==> src/rtl/controlpath_pkg.sv <==
// Shared widths, MIR field positions and the micro-address type for the Mic-1 microsequencer.
package controlpath_pkg;

  localparam int MPC_W = 9;
  localparam int MBR_W = MPC_W - 1;

  localparam int NEXT_ADDR_MSB = 35;
  localparam int NEXT_ADDR_LSB = 27;
  localparam int JUMP_BIT      = 26;
  localparam int JUMPN_BIT     = 25;
  localparam int JUMPZ_BIT     = 24;

  typedef logic [MPC_W-1:0] maddr_t;

endpackage

==> src/rtl/controlpath_next_addr.sv <==
// Combinational next-address select: conditional high bit plus optional MBR multiway OR.
module controlpath_next_addr
  import controlpath_pkg::*;
(
  input  logic [NEXT_ADDR_MSB:JUMPZ_BIT] mir,
  input  logic                           n_flag,
  input  logic                           z_flag,
  input  logic [MBR_W-1:0]               mbr,
  output maddr_t                         next_mpc
);

  maddr_t next_addr;
  logic   jump;
  logic   jump_n;
  logic   jump_z;
  logic   high_bit;

  assign next_addr = mir[NEXT_ADDR_MSB:NEXT_ADDR_LSB];
  assign jump      = mir[JUMP_BIT];
  assign jump_n    = mir[JUMPN_BIT];
  assign jump_z    = mir[JUMPZ_BIT];

  // NOTE: every output of a combinational block is assigned on every path, so no latch is inferred.
  always_comb begin
    high_bit = (jump_z & z_flag) | (jump_n & n_flag) | next_addr[MPC_W-1];
    next_mpc = {high_bit, next_addr[MBR_W-1:0] | (jump ? {MBR_W{1'b0}} : mbr)};
  end

endmodule

==> src/rtl/controlpath.sv <==
// Mic-1 microsequencer top: MPC register plus (by default) one-cycle N/Z flag registers.
// Define CONTROLPATH_FLAG_BYPASS_EN to drop the flag registers and use live N/Z.
module controlpath
  import controlpath_pkg::*;
(
  input  logic                           clk,
  input  logic                           rst,
  input  logic                           N,
  input  logic                           Z,
  input  logic [MBR_W-1:0]               MBR,
  input  logic [NEXT_ADDR_MSB:JUMPZ_BIT] MIR,
  output maddr_t                         MPC
);

  logic   n_use;
  logic   z_use;
  maddr_t next_mpc;

`ifdef CONTROLPATH_FLAG_BYPASS_EN
  assign n_use = N;
  assign z_use = Z;
`else
  logic n_s;
  logic z_s;

  // NOTE: sequential state uses non-blocking assignments so every register samples pre-edge values.
  always_ff @(posedge clk) begin
    if (rst) begin
      n_s <= 1'b0;
      z_s <= 1'b0;
    end else begin
      n_s <= N;
      z_s <= Z;
    end
  end

  assign n_use = n_s;
  assign z_use = z_s;
`endif

  controlpath_next_addr u_next_addr (
    .mir      (MIR),
    .n_flag   (n_use),
    .z_flag   (z_use),
    .mbr      (MBR),
    .next_mpc (next_mpc)
  );

  // No stall: MPC advances on every non-reset edge.
  always_ff @(posedge clk) begin
    if (rst) MPC <= '0;
    else     MPC <= next_mpc;
  end

endmodule

==> config.mk <==
export PLATFORM = ihp-sg13g2
export DESIGN_NAME = controlpath
export DESIGN_NICKNAME = d
export VERILOG_FILES = /design/src/rtl/controlpath_pkg.sv /design/src/rtl/controlpath_next_addr.sv /design/src/rtl/controlpath.sv
export SDC_FILE = /design/constraint.sdc
export NUM_CORES = 1
export LEC_CHECK = 0
export ABC_CLOCK_PERIOD_IN_PS = 860
export BUFFER_PORTS_ARGS = -buffer_cell sg13g2_buf_2
export CORE_AREA = 20 20 83 86
export DETAILED_ROUTE_END_ITERATION = 6
export DIE_AREA = 0 0 103 106
export PLACE_DENSITY = 0.52
export SYNTH_ARGS = -nofsm -noshare
export SYNTH_HDL_FRONTEND = slang
export SYNTH_HIERARCHICAL = 1
export SYNTH_SLANG_ARGS = --single-unit
==> constraint.sdc <==
create_clock -name clk -period 0.86 [get_ports clk]
set_clock_uncertainty 0.2 [all_clocks]
set_input_delay 0.172 -clock clk [delete_from_list [all_inputs] [get_ports clk]]
set_output_delay 0.172 -clock clk [all_outputs]
set_load 0.01 [all_outputs]
# [After elaboration in Yosys (flattened, before gate mapping)]
# Index checks and enable logic that the tools add are counted.
[word_totals] register_bits=11 in_bits=24 out_inout_bits=9 word_cells=9
[op_classes] muxes=1 n_bitwise=5
[ops] operator="$mux 8" count=1
[ops] operator="$or 8x8->8" count=1
[ops] operator="$and 1x1->1" count=2
[ops] operator="$or 1x1->1" count=2

# [Longest topological paths before layout]
# Gate-level depths: netlist of run 1.
[depth] ltp_word=3 mapped_depth=4 mapped_depth_nobuf=3

# [By module]
# The synthesis of run 1 kept the hierarchy.
[by_module_without_submodules] module="controlpath" instances=1 cells_per_inst=24 area_per_inst_um2=727.6 seq_area_each_um2=538.9
[by_module_without_submodules] module="controlpath_next_addr" instances=1 cells_per_inst=12 area_per_inst_um2=146.9 seq_area_each_um2=0.0

# [Least setup slack after synthesis of run 1]
# OpenSTA, ideal clock, no wires.
[synth_timing] path_kind="input -> register" from="input MIR[24] in the netlist's numbering" to="register MPC[8]" setup_ns=0.118 arrival_ns=0.425 required_time_ns=0.542 slack_ns=0.117 stages=4 path_buffers=1 cell_sequence="a22oi_1 > nand2b_1 > buf_1 > nor2b_2"
[synth_between] elab_chain_len=3
[synth_rtl] item="from (decl)" line_no="controlpath.sv:11" source="input logic [NEXT_ADDR_MSB:JUMPZ_BIT] MIR,"
[synth_rtl] item="$and 1x1->1" line_no="controlpath_next_addr.sv:25" source="high_bit = (jump_z & z_flag) | (jump_n & n_flag) | next_addr[MPC_W-1];"
[synth_rtl] item="$or 1x1->1 (2 in series)" line_no="controlpath_next_addr.sv:25"
[synth_rtl] item="named net u_next_addr.high_bit" line_no="controlpath_next_addr.sv:16" source="logic high_bit;"
[synth_rtl] item="to (signal assigned)" line_no="controlpath.sv:52" source="else MPC <= next_mpc;"
[synth_rtl] item="to (decl)" line_no="controlpath.sv:12" source="output maddr_t MPC"
# The timed path passes the listed nets, and every way through them passes these cells.
# A chain may end at the register's enable or synchronous reset.

# [Worst setup path in the final report of run 1]
[layout_timing] from="input rst" to="register MPC[6]"
[layout_rtl] item="from (decl)" line_no="controlpath.sv:7" source="input logic rst,"
# No word-level cell between the ends.

==> metrics.md, run 1 <==
| Metric | Value |
|---|---|
| Status | `finished, final reports clean` |
| Port Buf Inserts | `32` |
| FF+latch count, synth | `11` |
| # clock sinks | `11` |
| Gpl congestion | `0.524` |
| CP Max Fanout | `4` |
| Longest Clk Path Bufs | `2` |
| Ratio of cells with drive above 1 in the final layout | `between 50% and 60%` |
| Top cells by area, synth | `dfrbpq_1 62%, nor2b_2 15%, a21o_1 12%, buf_16 5.2%, inv_8 2.1%` |
| DR DRC count | `0` |
| Max IR drop VDD | `slightly below 2 mV` |
| Antenna violations before repair | `0` |
| Overflow after GRT | `0` |
| RSZ-0062 raised after global routing | `no` |
| Crit Path Class | `input pin to flop` |
| CTS tree | `done` |
| GRT Total Usage | `under 10%` |
| Final #Nets | `about 110` |
| H-tree depth | `1` |
| Synth warnings | `4` |
| Number of antenna diodes | `0` |
| Hold Vio Cnt, Final | `0` |
| Setup violators final | `0` |
| R2R depth | `3` |
| I/O pins | `33` |
| Crit. End Element | `flop` |
| Fin crit period | `around 850 ps` |
| Worst Path Required | `710 ps` |
| Row cnt | `16` |
| Max-Cap Viols | `0` |
| First-pass GRT wire length | `around 2700 um` |
| Max-fanout violation count | `0` |
| Largest area contributor in the netlist | `dfrbpq_1` |
| Area share of the largest cell type after synthesis | `61.6%` |
| Setup TNS | `0 ps` |
| Max Slew Vio Count | `0` |
| Die height | `about 110 um` |
| Slowest-stage cell, CP | `dlygate4sd3_1` |
| Worst-skew pair later-pin latency | `roughly 160 ps` |
| Worst-path cell chain | `buf_2 -> dlygate4sd3_1 -> nor2b_1` |
| Post-Syn Instances | `36` |
| Final HPWL DP | `around 1600 um` |
| Clock root buffer | `buf_2` |
| Die W | `~100 um` |
| Worst-path clk slew | `60 ps` |
| Mapped Area | `just under 900 um2` |
| Tapcells | `0` |
| Leak pwr | `161 nW` |
| Fmax | `approximately 1200 MHz` |
| Post-CTS sizing | `0` |
| Via count | `about 340` |
| Worst R2R Setup Slack | `150 ps` |
| Synth-to-layout area growth | `47.5%` |
| DP Area | `roughly 1200 um2` |
| WL per Instance | `around 22 um` |
| Commonest non-fill, non-tap cell in the layout | `buf_2` |
| Pwr/cell area | `between 700 and 800 nW/um2` |
| CP Launch Type | `input pin` |
| Final period util | `between 90% and 100%` |
| Slowest Stage Delay on Critical Path | `about 380 ps` |
| Detail Route Antenna Nets | `0` |
| Register area share after synthesis | `roughly 60%` |
| Largest net degree at the start of global routing | `9` |
| Hold crit path type | `input pin to flop` |
| Distinct cells, synth | `10` |
| Hold depth | `3` |
| Initial Util | `a little under a quarter` |
| Vias per cell | `about 4` |
| Worst rel slew slack | `97.2%` |
| Critical Path AT | `between 600 and 700 ps` |
| Initial DRC count | `5` |
| Core area | `3770 um2` |
| Slew @ Worst Pin | `slightly above 70 ps` |
| Most frequent cells in the layout | `35 x buf_2, 11 x dfrbpq_1, 11 x tiehi` |
| Drt total wl | `1830 um` |
| Fin area | `1290 um2` |
| CTS buffer count | `3` |
| Synthesized area per cell | `between 20 and 25 um2` |
| Full die area | `approximately 11,000 um2` |
| Pre-antenna DRT Iters | `2` |
| Vias in the first global route | `411` |
==> registers in the layout, summed over array words and instances, names as in the netlist <==
name and flops:
n_s 1, MPC 9, z_s 1
==> critical path: cells and delay by family <==
kind | cells | cell delay, ps
simple gates | 1 | 50
buf+inv | 2 | 460
==> through the flow <==
| step | power, mW | hold WS [ps] | util, % | instances | setup slack, ps |
|---|---|---|---|---|---|
| 2_1_floorplan | 0.797 | 24.8 | - | 46 | 117 |
| 3_3_place_gp | 0.853 | 135 | 32.0 | 77 | 58.1 |
| 3_5_place_dp | 0.854 | 136 | 32.0 | 77 | 49.9 |
| 4_1_cts | 1.04 | 26.9 | 34.2 | 84 | 8.98 |
| 5_1_grt | 1.07 | 20.4 | 34.2 | 84 | 3.70 |
| 6_report | 1.03 | 34.9 | 34.2 | 84 | 14.1 |
==> cell usage after synthesis <==
| cell | count |
|---|---|
| tiehi | 1 |
| a22oi_1 | 1 |
| buf_16 | 1 |
| nor2b_1 | 1 |
| buf_1 | 1 |
| nor2b_2 | 10 |
| dfrbpq_1 | 11 |
| a21o_1 | 8 |
| nand2b_1 | 1 |
| inv_8 | 1 |
==> report_power, final <==
group | switching (mW) | total (mW) | internal (mW)
sequential | 0.00452 | 0.720 | 0.716
clock | 0.105 | 0.178 | 0.0732
combinational | 0.0442 | 0.128 | 0.0839
total | 0.153 | 1.03 | 0.873
==> final timing paths <==
path                 from      to
setup / recovery      rst  MPC[6]
hold / removal    MIR[33]  MPC[6]
setup reg to reg      n_s  MPC[8]
hold reg to reg       z_s  MPC[8]
==> routing by layer <==
metal	GRT usage, %	up-vias	wire, um
Metal1	-	209	-
Metal4	0	0	0
Metal5	0	-	0
Metal3	4.25	0	895
Metal2	5.89	126	933
==> cells by family (layout without fill, tap and decap cells) <==
logic type	count (synthesis)	after routing	synth area share (%)
and+or+nand+nor	12	12	16.6
DFF	11	11	61.6
AOI/OAI and AO/OA	9	9	12.9
buffers and inverters	3	41	8.09
other	1	11	0.830
==> final cells by class <==
cell class | instances | area (um2)
flip-flops and latches | 11 | 539
multi-input cells | 21 | 258
clock buffers | 3 | 27.2
tie cells | 11 | 79.8
repair buffers | 36 | 363
clock inverters | 1 | 5.44
inverters | 1 | 18.1
fillers | 255 | 2480
==> timing repair <==
action                                  CTS  global route
endpoints found under the setup margin    0             0
setup buffers                             0             0
hold buffers                              3             0
endpoints found under the hold margin     3             0
Note: power is estimated with default switching activity, not from simulation.
==> run 2, diff against run 1 <==
--- a/config.mk
+++ b/config.mk
@@ -7,10 +7,12 @@
 export LEC_CHECK = 0
 export ABC_CLOCK_PERIOD_IN_PS = 860
 export BUFFER_PORTS_ARGS = -buffer_cell sg13g2_buf_2
+export CELL_PAD_IN_SITES_DETAIL_PLACEMENT = 1
+export CELL_PAD_IN_SITES_GLOBAL_PLACEMENT = 2
 export CORE_AREA = 20 20 83 86
 export DETAILED_ROUTE_END_ITERATION = 6
 export DIE_AREA = 0 0 103 106
-export PLACE_DENSITY = 0.52
+export PLACE_DENSITY = 0.73
 export SYNTH_ARGS = -nofsm -noshare
 export SYNTH_HDL_FRONTEND = slang
 export SYNTH_HIERARCHICAL = 1
==> run 2 against run 1 <==
Effect of this change:
- the flow now finishes with violations (hold timing)
- first-iteration DRC count increased by 60%
- worst hold slack got worse by 65 ps
- fmax up 1.5%
- critical path depth unchanged
- non-clock buffer count down 1
- via count is 2.1% higher
- utilization decreased by 0.43 points
- sequential cell count stayed put
- largest cell class unchanged
- highest routed layer is now Metal4
==> metrics.md, run 2 (synthesis gave the netlist of run 1 again) <==
| Metric | Value |
|---|---|
| Fin crit period | `833 ps (was 846 ps)` |
| First-pass GRT wire length | `3070 um (was 2730 um)` |
| Detail Route Antenna Nets | `0 (unchanged)` |
| Metal3 wire len | `894 um (was 895 um)` |
| Leak pwr | `155 nW (was 161 nW)` |
| Power Internal | `871 uW (was 873 uW)` |
| Failing checks | `hold timing` |
| Vias in the first global route | `447 (was 411)` |
| H-tree depth | `1 (unchanged)` |
| Worst Path Required | `710 ps (about the same)` |
| RSZ-0062 raised after global routing | `no (unchanged)` |
| Largest net degree at the start of global routing | `9 (unchanged)` |
| Row cnt | `16 (unchanged)` |
| Slew @ Worst Pin | `77.2 ps (was 71.4 ps)` |
| GRT Total Usage | `2.82% (was 2.48%)` |
| # clock sinks | `11 (unchanged)` |
| Clock power share | `17.2% (was 17.4%)` |
| Worst R2R Setup Slack | `140 ps (was 150 ps)` |
| Pwr/cell area | `804 nW/um2 (was 796 nW/um2)` |
| Critical Path AT | `680 ps (was 690 ps)` |
| Sw frac | `14.9% (about the same)` |
| Worst-path clk slew | `60 ps (about the same)` |
| Die height | `106 um (unchanged)` |
| Synth-to-layout area growth | `45.6% (was 47.5%)` |
| CP Max Fanout | `1 (was 4)` |
| Tapcells | `0 (unchanged)` |
| Vias per cell | `4.12 (was 3.99)` |
| Overflow after GRT | `0 (unchanged)` |
| Routed length on Metal2 | `1110 um (was 933 um)` |
| Max Slew Vio Count | `0 (unchanged)` |
| Drt total wl | `2020 um (was 1830 um)` |
| Commonest non-fill, non-tap cell in the layout | `buf_2 (unchanged)` |
| Die W | `103 um (unchanged)` |
| Max-Cap Viols | `0 (unchanged)` |
| R2R depth | `3 (unchanged)` |
| Final period util | `96.9% (was 98.4%)` |
| Antenna violations before repair | `0 (unchanged)` |
| Fmax | `1200 MHz (was 1180 MHz)` |
| Multi-input logic area | `258 um2 (unchanged)` |
| CP Launch Type | `input pin (unchanged)` |
| Setup violators final | `0 (unchanged)` |
| Number of antenna diodes | `0 (unchanged)` |
| Largest register FFs | `9 (unchanged)` |
| Longest Clk Path Bufs | `2 (unchanged)` |
| Hold crit path type | `input pin to flop (unchanged)` |
| Worst rel slew slack | `96.9% (was 97.2%)` |
| Pre-antenna DRT Iters | `3 (was 2)` |
| Largest regs | `MPC: 9 flops, n_s: 1 flops, z_s: 1 flops (unchanged)` |
| I/O pins | `33 (unchanged)` |
| Final #Nets | `108 (was 109)` |
| Ratio of cells with drive above 1 in the final layout | `56.6% (was 56.0%)` |
| Hold Vio Cnt, Final | `3 (was 0)` |
| Core area | `3770 um2 (unchanged)` |
| Gpl congestion | `0.543 (was 0.524)` |
| Post-CTS sizing | `0 (unchanged)` |
| Post-CTS Hold Buffers | `2 (was 3)` |
| Initial DRC count | `8 (was 5)` |
| Setup TNS | `0 ps (unchanged)` |
| Final HPWL DP | `1710 um (was 1560 um)` |
| Comb pwr share | `12.5% (about the same)` |
| Fill cells | `283 (was 255)` |
| Max IR drop VDD | `6.28 mV (was 1.94 mV)` |
| Status | `finished, violations left (was finished, final reports clean)` |
| FF+latch area | `539 um2 (unchanged)` |
| Via count | `342 (was 335)` |
| R2r startpoint | `n_s (unchanged)` |
| Full die area | `10,900 um2 (unchanged)` |
| Most frequent cells in the layout | `35 x buf_2, 11 x dfrbpq_1, 11 x tiehi (unchanged)` |
| Sw Pwr | `153 uW (about the same)` |
| Largest Register | `MPC (unchanged)` |
| Initial Util | `23.2% (unchanged)` |
| Worst Setup EP | `z_s (was MPC[6])` |
| Power, Total | `1.02 mW (was 1.03 mW)` |
| Crit. End Element | `flop (unchanged)` |
| Worst hold margin | `-29.7 ps (was 34.9 ps)` |
| Worst-skew pair later-pin latency | `160 ps (about the same)` |
| DR DRC count | `0 (unchanged)` |
| Max-fanout violation count | `0 (unchanged)` |
| Metal4 Wirelength | `9 um (was 0 um)` |
| Crit Path Class | `input pin to flop (unchanged)` |
| Worst setup path start | `Z (was rst)` |
| CTS tree | `done (unchanged)` |
| Clock root buffer | `buf_2 (unchanged)` |
| CTS buffer count | `3 (unchanged)` |
| Port Buf Inserts | `32 (unchanged)` |
| Setup bufs post-CTS | `0 (unchanged)` |
| WL per Instance | `24.3 um (was 21.8 um)` |
| Reg2reg end | `MPC[8] (unchanged)` |
| Seq pwr share | `70.3% (was 70.2%)` |
## run 2: changes by cell type in the layout (fill, tap and decap cells not counted), sizes merged
cell	delta
dlygate4sd3	-1
## run 2: worst min path at each step
stage | slack, ps | endpoint | from | depth (start not counted)
2_1_floorplan | 20 | MPC[6] | rst | 1
3_3_place_gp | 140 | n_s | N | 2
3_5_place_dp | 140 | z_s | Z | 2
4_1_cts | -30 | n_s | rst | 2
5_1_grt | -40 | n_s | rst | 2
6_report | -30 | n_s | rst | 2
## run 2: cell type report
class / instances / share of cell area (%)
multi-input cells: 21 / 20.2
tie cells: 11 / 6.27
repair buffers: 35 / 27.2
flip-flops and latches: 11 / 42.3
clock inverters: 1 / 0.427
inverters: 1 / 1.42
clock buffers: 3 / 2.14
## run 2: power groups by stage
stage          registers [mW]  clock network (mW)  logic (mW)
2_1_floorplan           0.737                   0      0.0592
3_3_place_gp            0.731                   0       0.122
3_5_place_dp            0.732                   0       0.125
4_1_cts                 0.719               0.187       0.130
5_1_grt                 0.719               0.210       0.141
6_report                0.720               0.176       0.128
## run 2: through the flow
step	utilization [%]	setup WS [ps]	hold WS, ps	area (um2)	instances
floorplan	-	117	24.8	947	46
global placement	32.0	65.8	138	1210	77
detailed placement	32.0	40.7	140	1210	77
CTS	33.8	38.3	-32.8	1270	83
global route	33.8	4.58	-40.0	1270	83
finish	33.8	26.7	-29.7	1270	83
## run 2: layer usage
layer	global-route usage, %	vias up	part of all wire (%)
Metal5	0	-	0
Metal4	0	0	0.45
Metal3	4.48	2	44
Metal2	7.22	133	55
Metal1	-	207	-
## run 2: critical path, cell delays in order
cell and delay, ps:
dlygate4sd3_1 350, buf_2 70, nor2b_2 90
==> run 3, diff against run 2 <==
--- a/config.mk
+++ b/config.mk
@@ -5,6 +5,7 @@
 export SDC_FILE = /design/constraint.sdc
 export NUM_CORES = 1
 export LEC_CHECK = 0
+export ABC_AREA = 1
 export ABC_CLOCK_PERIOD_IN_PS = 860
 export BUFFER_PORTS_ARGS = -buffer_cell sg13g2_buf_2
 export CELL_PAD_IN_SITES_DETAIL_PLACEMENT = 1
@@ -12,7 +13,7 @@
 export CORE_AREA = 20 20 83 86
 export DETAILED_ROUTE_END_ITERATION = 6
 export DIE_AREA = 0 0 103 106
-export PLACE_DENSITY = 0.73
+export PLACE_DENSITY = 0.81
 export SYNTH_ARGS = -nofsm -noshare
 export SYNTH_HDL_FRONTEND = slang
 export SYNTH_HIERARCHICAL = 1
==> run 3 against run 2 <==
Effect of this change:
- the flow still finishes with violations (hold timing)
- critical path depth down 2
- register-to-register slack improved by 50 ps
- utilization up 3.1 points
- design area increased by 9.3%
- combinational power is 5% higher
==> metrics.md, run 3 <==
| Metric | Value |
|---|---|
| Crit-path leading delay family | `flip-flops (was buffers and inverters)` |
| Max-fanout violation count | `0 (unchanged)` |
| Pre-antenna DRT Iters | `2 (was 3)` |
| Hold crit path type | `input pin to flop (unchanged)` |
| Port Buf Inserts | `32 (unchanged)` |
| Max Slew Vio Count | `0 (unchanged)` |
| Commonest non-fill, non-tap cell in the layout | `buf_2 (unchanged)` |
| Largest net degree at the start of global routing | `9 (unchanged)` |
| Slowest-stage cell, CP | `dfrbpq_1 (was dlygate4sd3_1)` |
| Drt total wl | `2100 um (was 2020 um)` |
| Worst-skew pair later-pin latency | `170 ps (was 160 ps)` |
| Worst Path Required | `490 ps (was 710 ps)` |
| Final #Nets | `128 (was 108)` |
| Tapcells | `0 (unchanged)` |
| Status | `finished, violations left (unchanged)` |
| Most common flop cell mapped by yosys | `dfrbpq_1 (unchanged)` |
| Mapped Area | `992 um2 (was 875 um2)` |
| CP Max Fanout | `1 (unchanged)` |
| Max-Cap Viols | `0 (unchanged)` |
| Worst rel slew slack | `97.2% (was 96.9%)` |
| DR DRC count | `0 (unchanged)` |
| Distinct cells, synth | `11 (was 10)` |
| Longest Clk Path Bufs | `2 (unchanged)` |
| Post-CTS Hold Buffers | `2 (unchanged)` |
| Area share of the largest cell type after synthesis | `54.3% (was 61.6%)` |
| CTS tree | `done (unchanged)` |
| GRT Total Usage | `2.89% (was 2.82%)` |
| Count leader, synth | `inv_1 (was dfrbpq_1)` |
| Worst hold margin | `-34.9 ps (was -29.7 ps)` |
| Critical Path AT | `440 ps (was 680 ps)` |
| CTS buffer count | `3 (unchanged)` |
| Register area share after synthesis | `54.3% (was 61.6%)` |
| Top cells by area, synth | `dfrbpq_1 54%, nand2b_2 12%, nor2_2 11%, nand2b_1 7.3%, inv_1 6.6% (was dfrbpq_1 62%, nor2b_2 15%, a21o_1 12%, buf_16 5.2%, inv_8 2.1%)` |
| WL per Instance | `20.4 um (was 24.3 um)` |
| Synth warnings | `4 (unchanged)` |
| Antenna violations before repair | `0 (unchanged)` |
| Crit Path Class | `flop to output pin (was input pin to flop)` |
| Vias in the first global route | `451 (was 447)` |
| Via count | `394 (was 342)` |
| Setup violators final | `0 (unchanged)` |
| Ratio of cells with drive above 1 in the final layout | `52.4% (was 56.6%)` |
| Pre-CTS setup slack | `56.4 ps (was 40.7 ps)` |
| Fmax | `1230 MHz (was 1200 MHz)` |
| Hold Vio Cnt, Final | `3 (unchanged)` |
| Core area | `3770 um2 (unchanged)` |
| Slowest Stage Delay on Critical Path | `190 ps (was 350 ps)` |
| Initial DRC count | `5 (was 8)` |
| Synth-to-layout area growth | `40.2% (was 45.6%)` |
| Number of antenna diodes | `0 (unchanged)` |
| Largest Register | `MPC (unchanged)` |
| Most frequent cells in the layout | `35 x buf_2, 13 x inv_1, 11 x dfrbpq_1, 11 x tiehi, 10 x nor2_2 (was 35 x buf_2, 11 x dfrbpq_1, 11 x tiehi)` |
| Top cells by count, synth | `12 x inv_1, 11 x dfrbpq_1, 10 x nor2_2 (was 11 x dfrbpq_1, 10 x nor2b_2, 8 x a21o_1)` |
| Clock root buffer | `buf_2 (unchanged)` |
| FF+latch count, synth | `11 (unchanged)` |
| Max IR drop VDD | `3.78 mV (was 6.28 mV)` |
| Row cnt | `16 (unchanged)` |
| Worst-path cell chain | `buf_2 (was dlygate4sd3_1 -> buf_2 -> nor2b_2)` |
| Largest regs | `MPC: 9 flops, n_s: 1 flops, z_s: 1 flops (unchanged)` |
| Vias per cell | `3.83 (was 4.12)` |
| Detail Route Antenna Nets | `0 (unchanged)` |
| Fin crit period | `813 ps (was 833 ps)` |
| Initial Util | `26.3% (was 23.2%)` |
| Setup slack after layout | `46.8 ps (was 26.7 ps)` |
| Gpl congestion | `0.537 (was 0.543)` |
| Crit. End Element | `output pin (was flop)` |
| Worst-path clk slew | `70 ps (was 60 ps)` |
| First-pass GRT wire length | `3130 um (was 3070 um)` |
| # clock sinks | `11 (unchanged)` |
| Post-CTS sizing | `0 (unchanged)` |
| Failing checks | `hold timing (unchanged)` |
| Die W | `103 um (unchanged)` |
| Leak pwr | `146 nW (was 155 nW)` |
| Pwr/cell area | `744 nW/um2 (was 804 nW/um2)` |
| Post-Syn Instances | `56 (was 36)` |
| Final period util | `94.6% (was 96.9%)` |
| Synthesized area per cell | `17.7 um2 (was 24.3 um2)` |
| H-tree depth | `1 (unchanged)` |
| Power, Total | `1.04 mW (was 1.02 mW)` |
| Full die area | `10,900 um2 (unchanged)` |
| Largest register FFs | `9 (unchanged)` |
| Die height | `106 um (unchanged)` |
| Largest area contributor in the netlist | `dfrbpq_1 (unchanged)` |
| Overflow after GRT | `0 (unchanged)` |
| CP bufs+invs | `1 (was 2)` |
| I/O pins | `33 (unchanged)` |
| CP Launch Type | `flop (was input pin)` |
| Slew @ Worst Pin | `71.5 ps (was 77.2 ps)` |
| RSZ-0062 raised after global routing | `yes (was no)` |
## run 3: cell count changes after synthesis, sizes merged
cell,change
a21o,-8
nand2b,+15
nor2b,-11
nand2,+2
nor2,+11
a22oi,-1
inv,+11
nand3,+1
## run 3: cell type report
class | instances | area, um2
multi-input combinational | 30 | 328
timing repair buffer | 35 | 347
fill | 292 | 2380
clock inverter | 1 | 5.44
clock buffer | 3 | 27.2
tie | 11 | 79.8
inverter | 12 | 65.3
sequential | 11 | 539
## run 3: metal layers
layer | GRT usage (%) | wire length [um]
Metal5 | 0 | 0
Metal4 | 0 | 0
Metal2 | 7.13 | 1100
Metal3 | 4.77 | 994
## run 3: worst paths after layout
check | cells past startpoint | start | slack, ps | endpoint
max | 1 | MPC[5] | 50 | MPC[5]
min | 2 | rst | -30 | MPC[8]
max reg2reg | 4 | n_s | 190 | MPC[8]
min reg2reg | 4 | z_s | 170 | MPC[8]
## run 3: power breakdown
group	total (mW)	internal, mW	switching [mW]
sequential	0.720	0.716	0.00460
combinational	0.135	0.0798	0.0551
clock	0.181	0.0733	0.107
## run 3: kinds of logic (layout without fill, tap and decap cells)
family,Yosys count,count (layout),share of synthesized area (%)
buffers and inverters,14,51,11.9
flip-flops,11,11,54.3
other,1,11,0.731
AND/OR/NAND/NOR,30,30,33.1
## run 3: stage by stage
step	hold slack, ps	utilization, %	std cells	instance area [um2]	TNS, ps
finish	-34.9	36.9	103	1390	0
global route	-50.2	36.9	103	1390	-16.1
CTS	-38.7	36.9	103	1390	0
detailed placement	126	35.1	97	1330	0
global placement	125	35.1	97	1330	0
floorplan	27.9	-	66	1070	0
## run 3: timing repair
action,in CTS,in global routing
setup buffers,0,0
endpoints found under the hold margin,3,3
setup endpoints to repair,0,3
## run 3: worst reg2reg max path, stage delays in order, from the launching register on
cell and delay (ps):
dfrbpq_1 180, nand2_1 40, nand3_1 80, inv_1 50
nor2_2 30
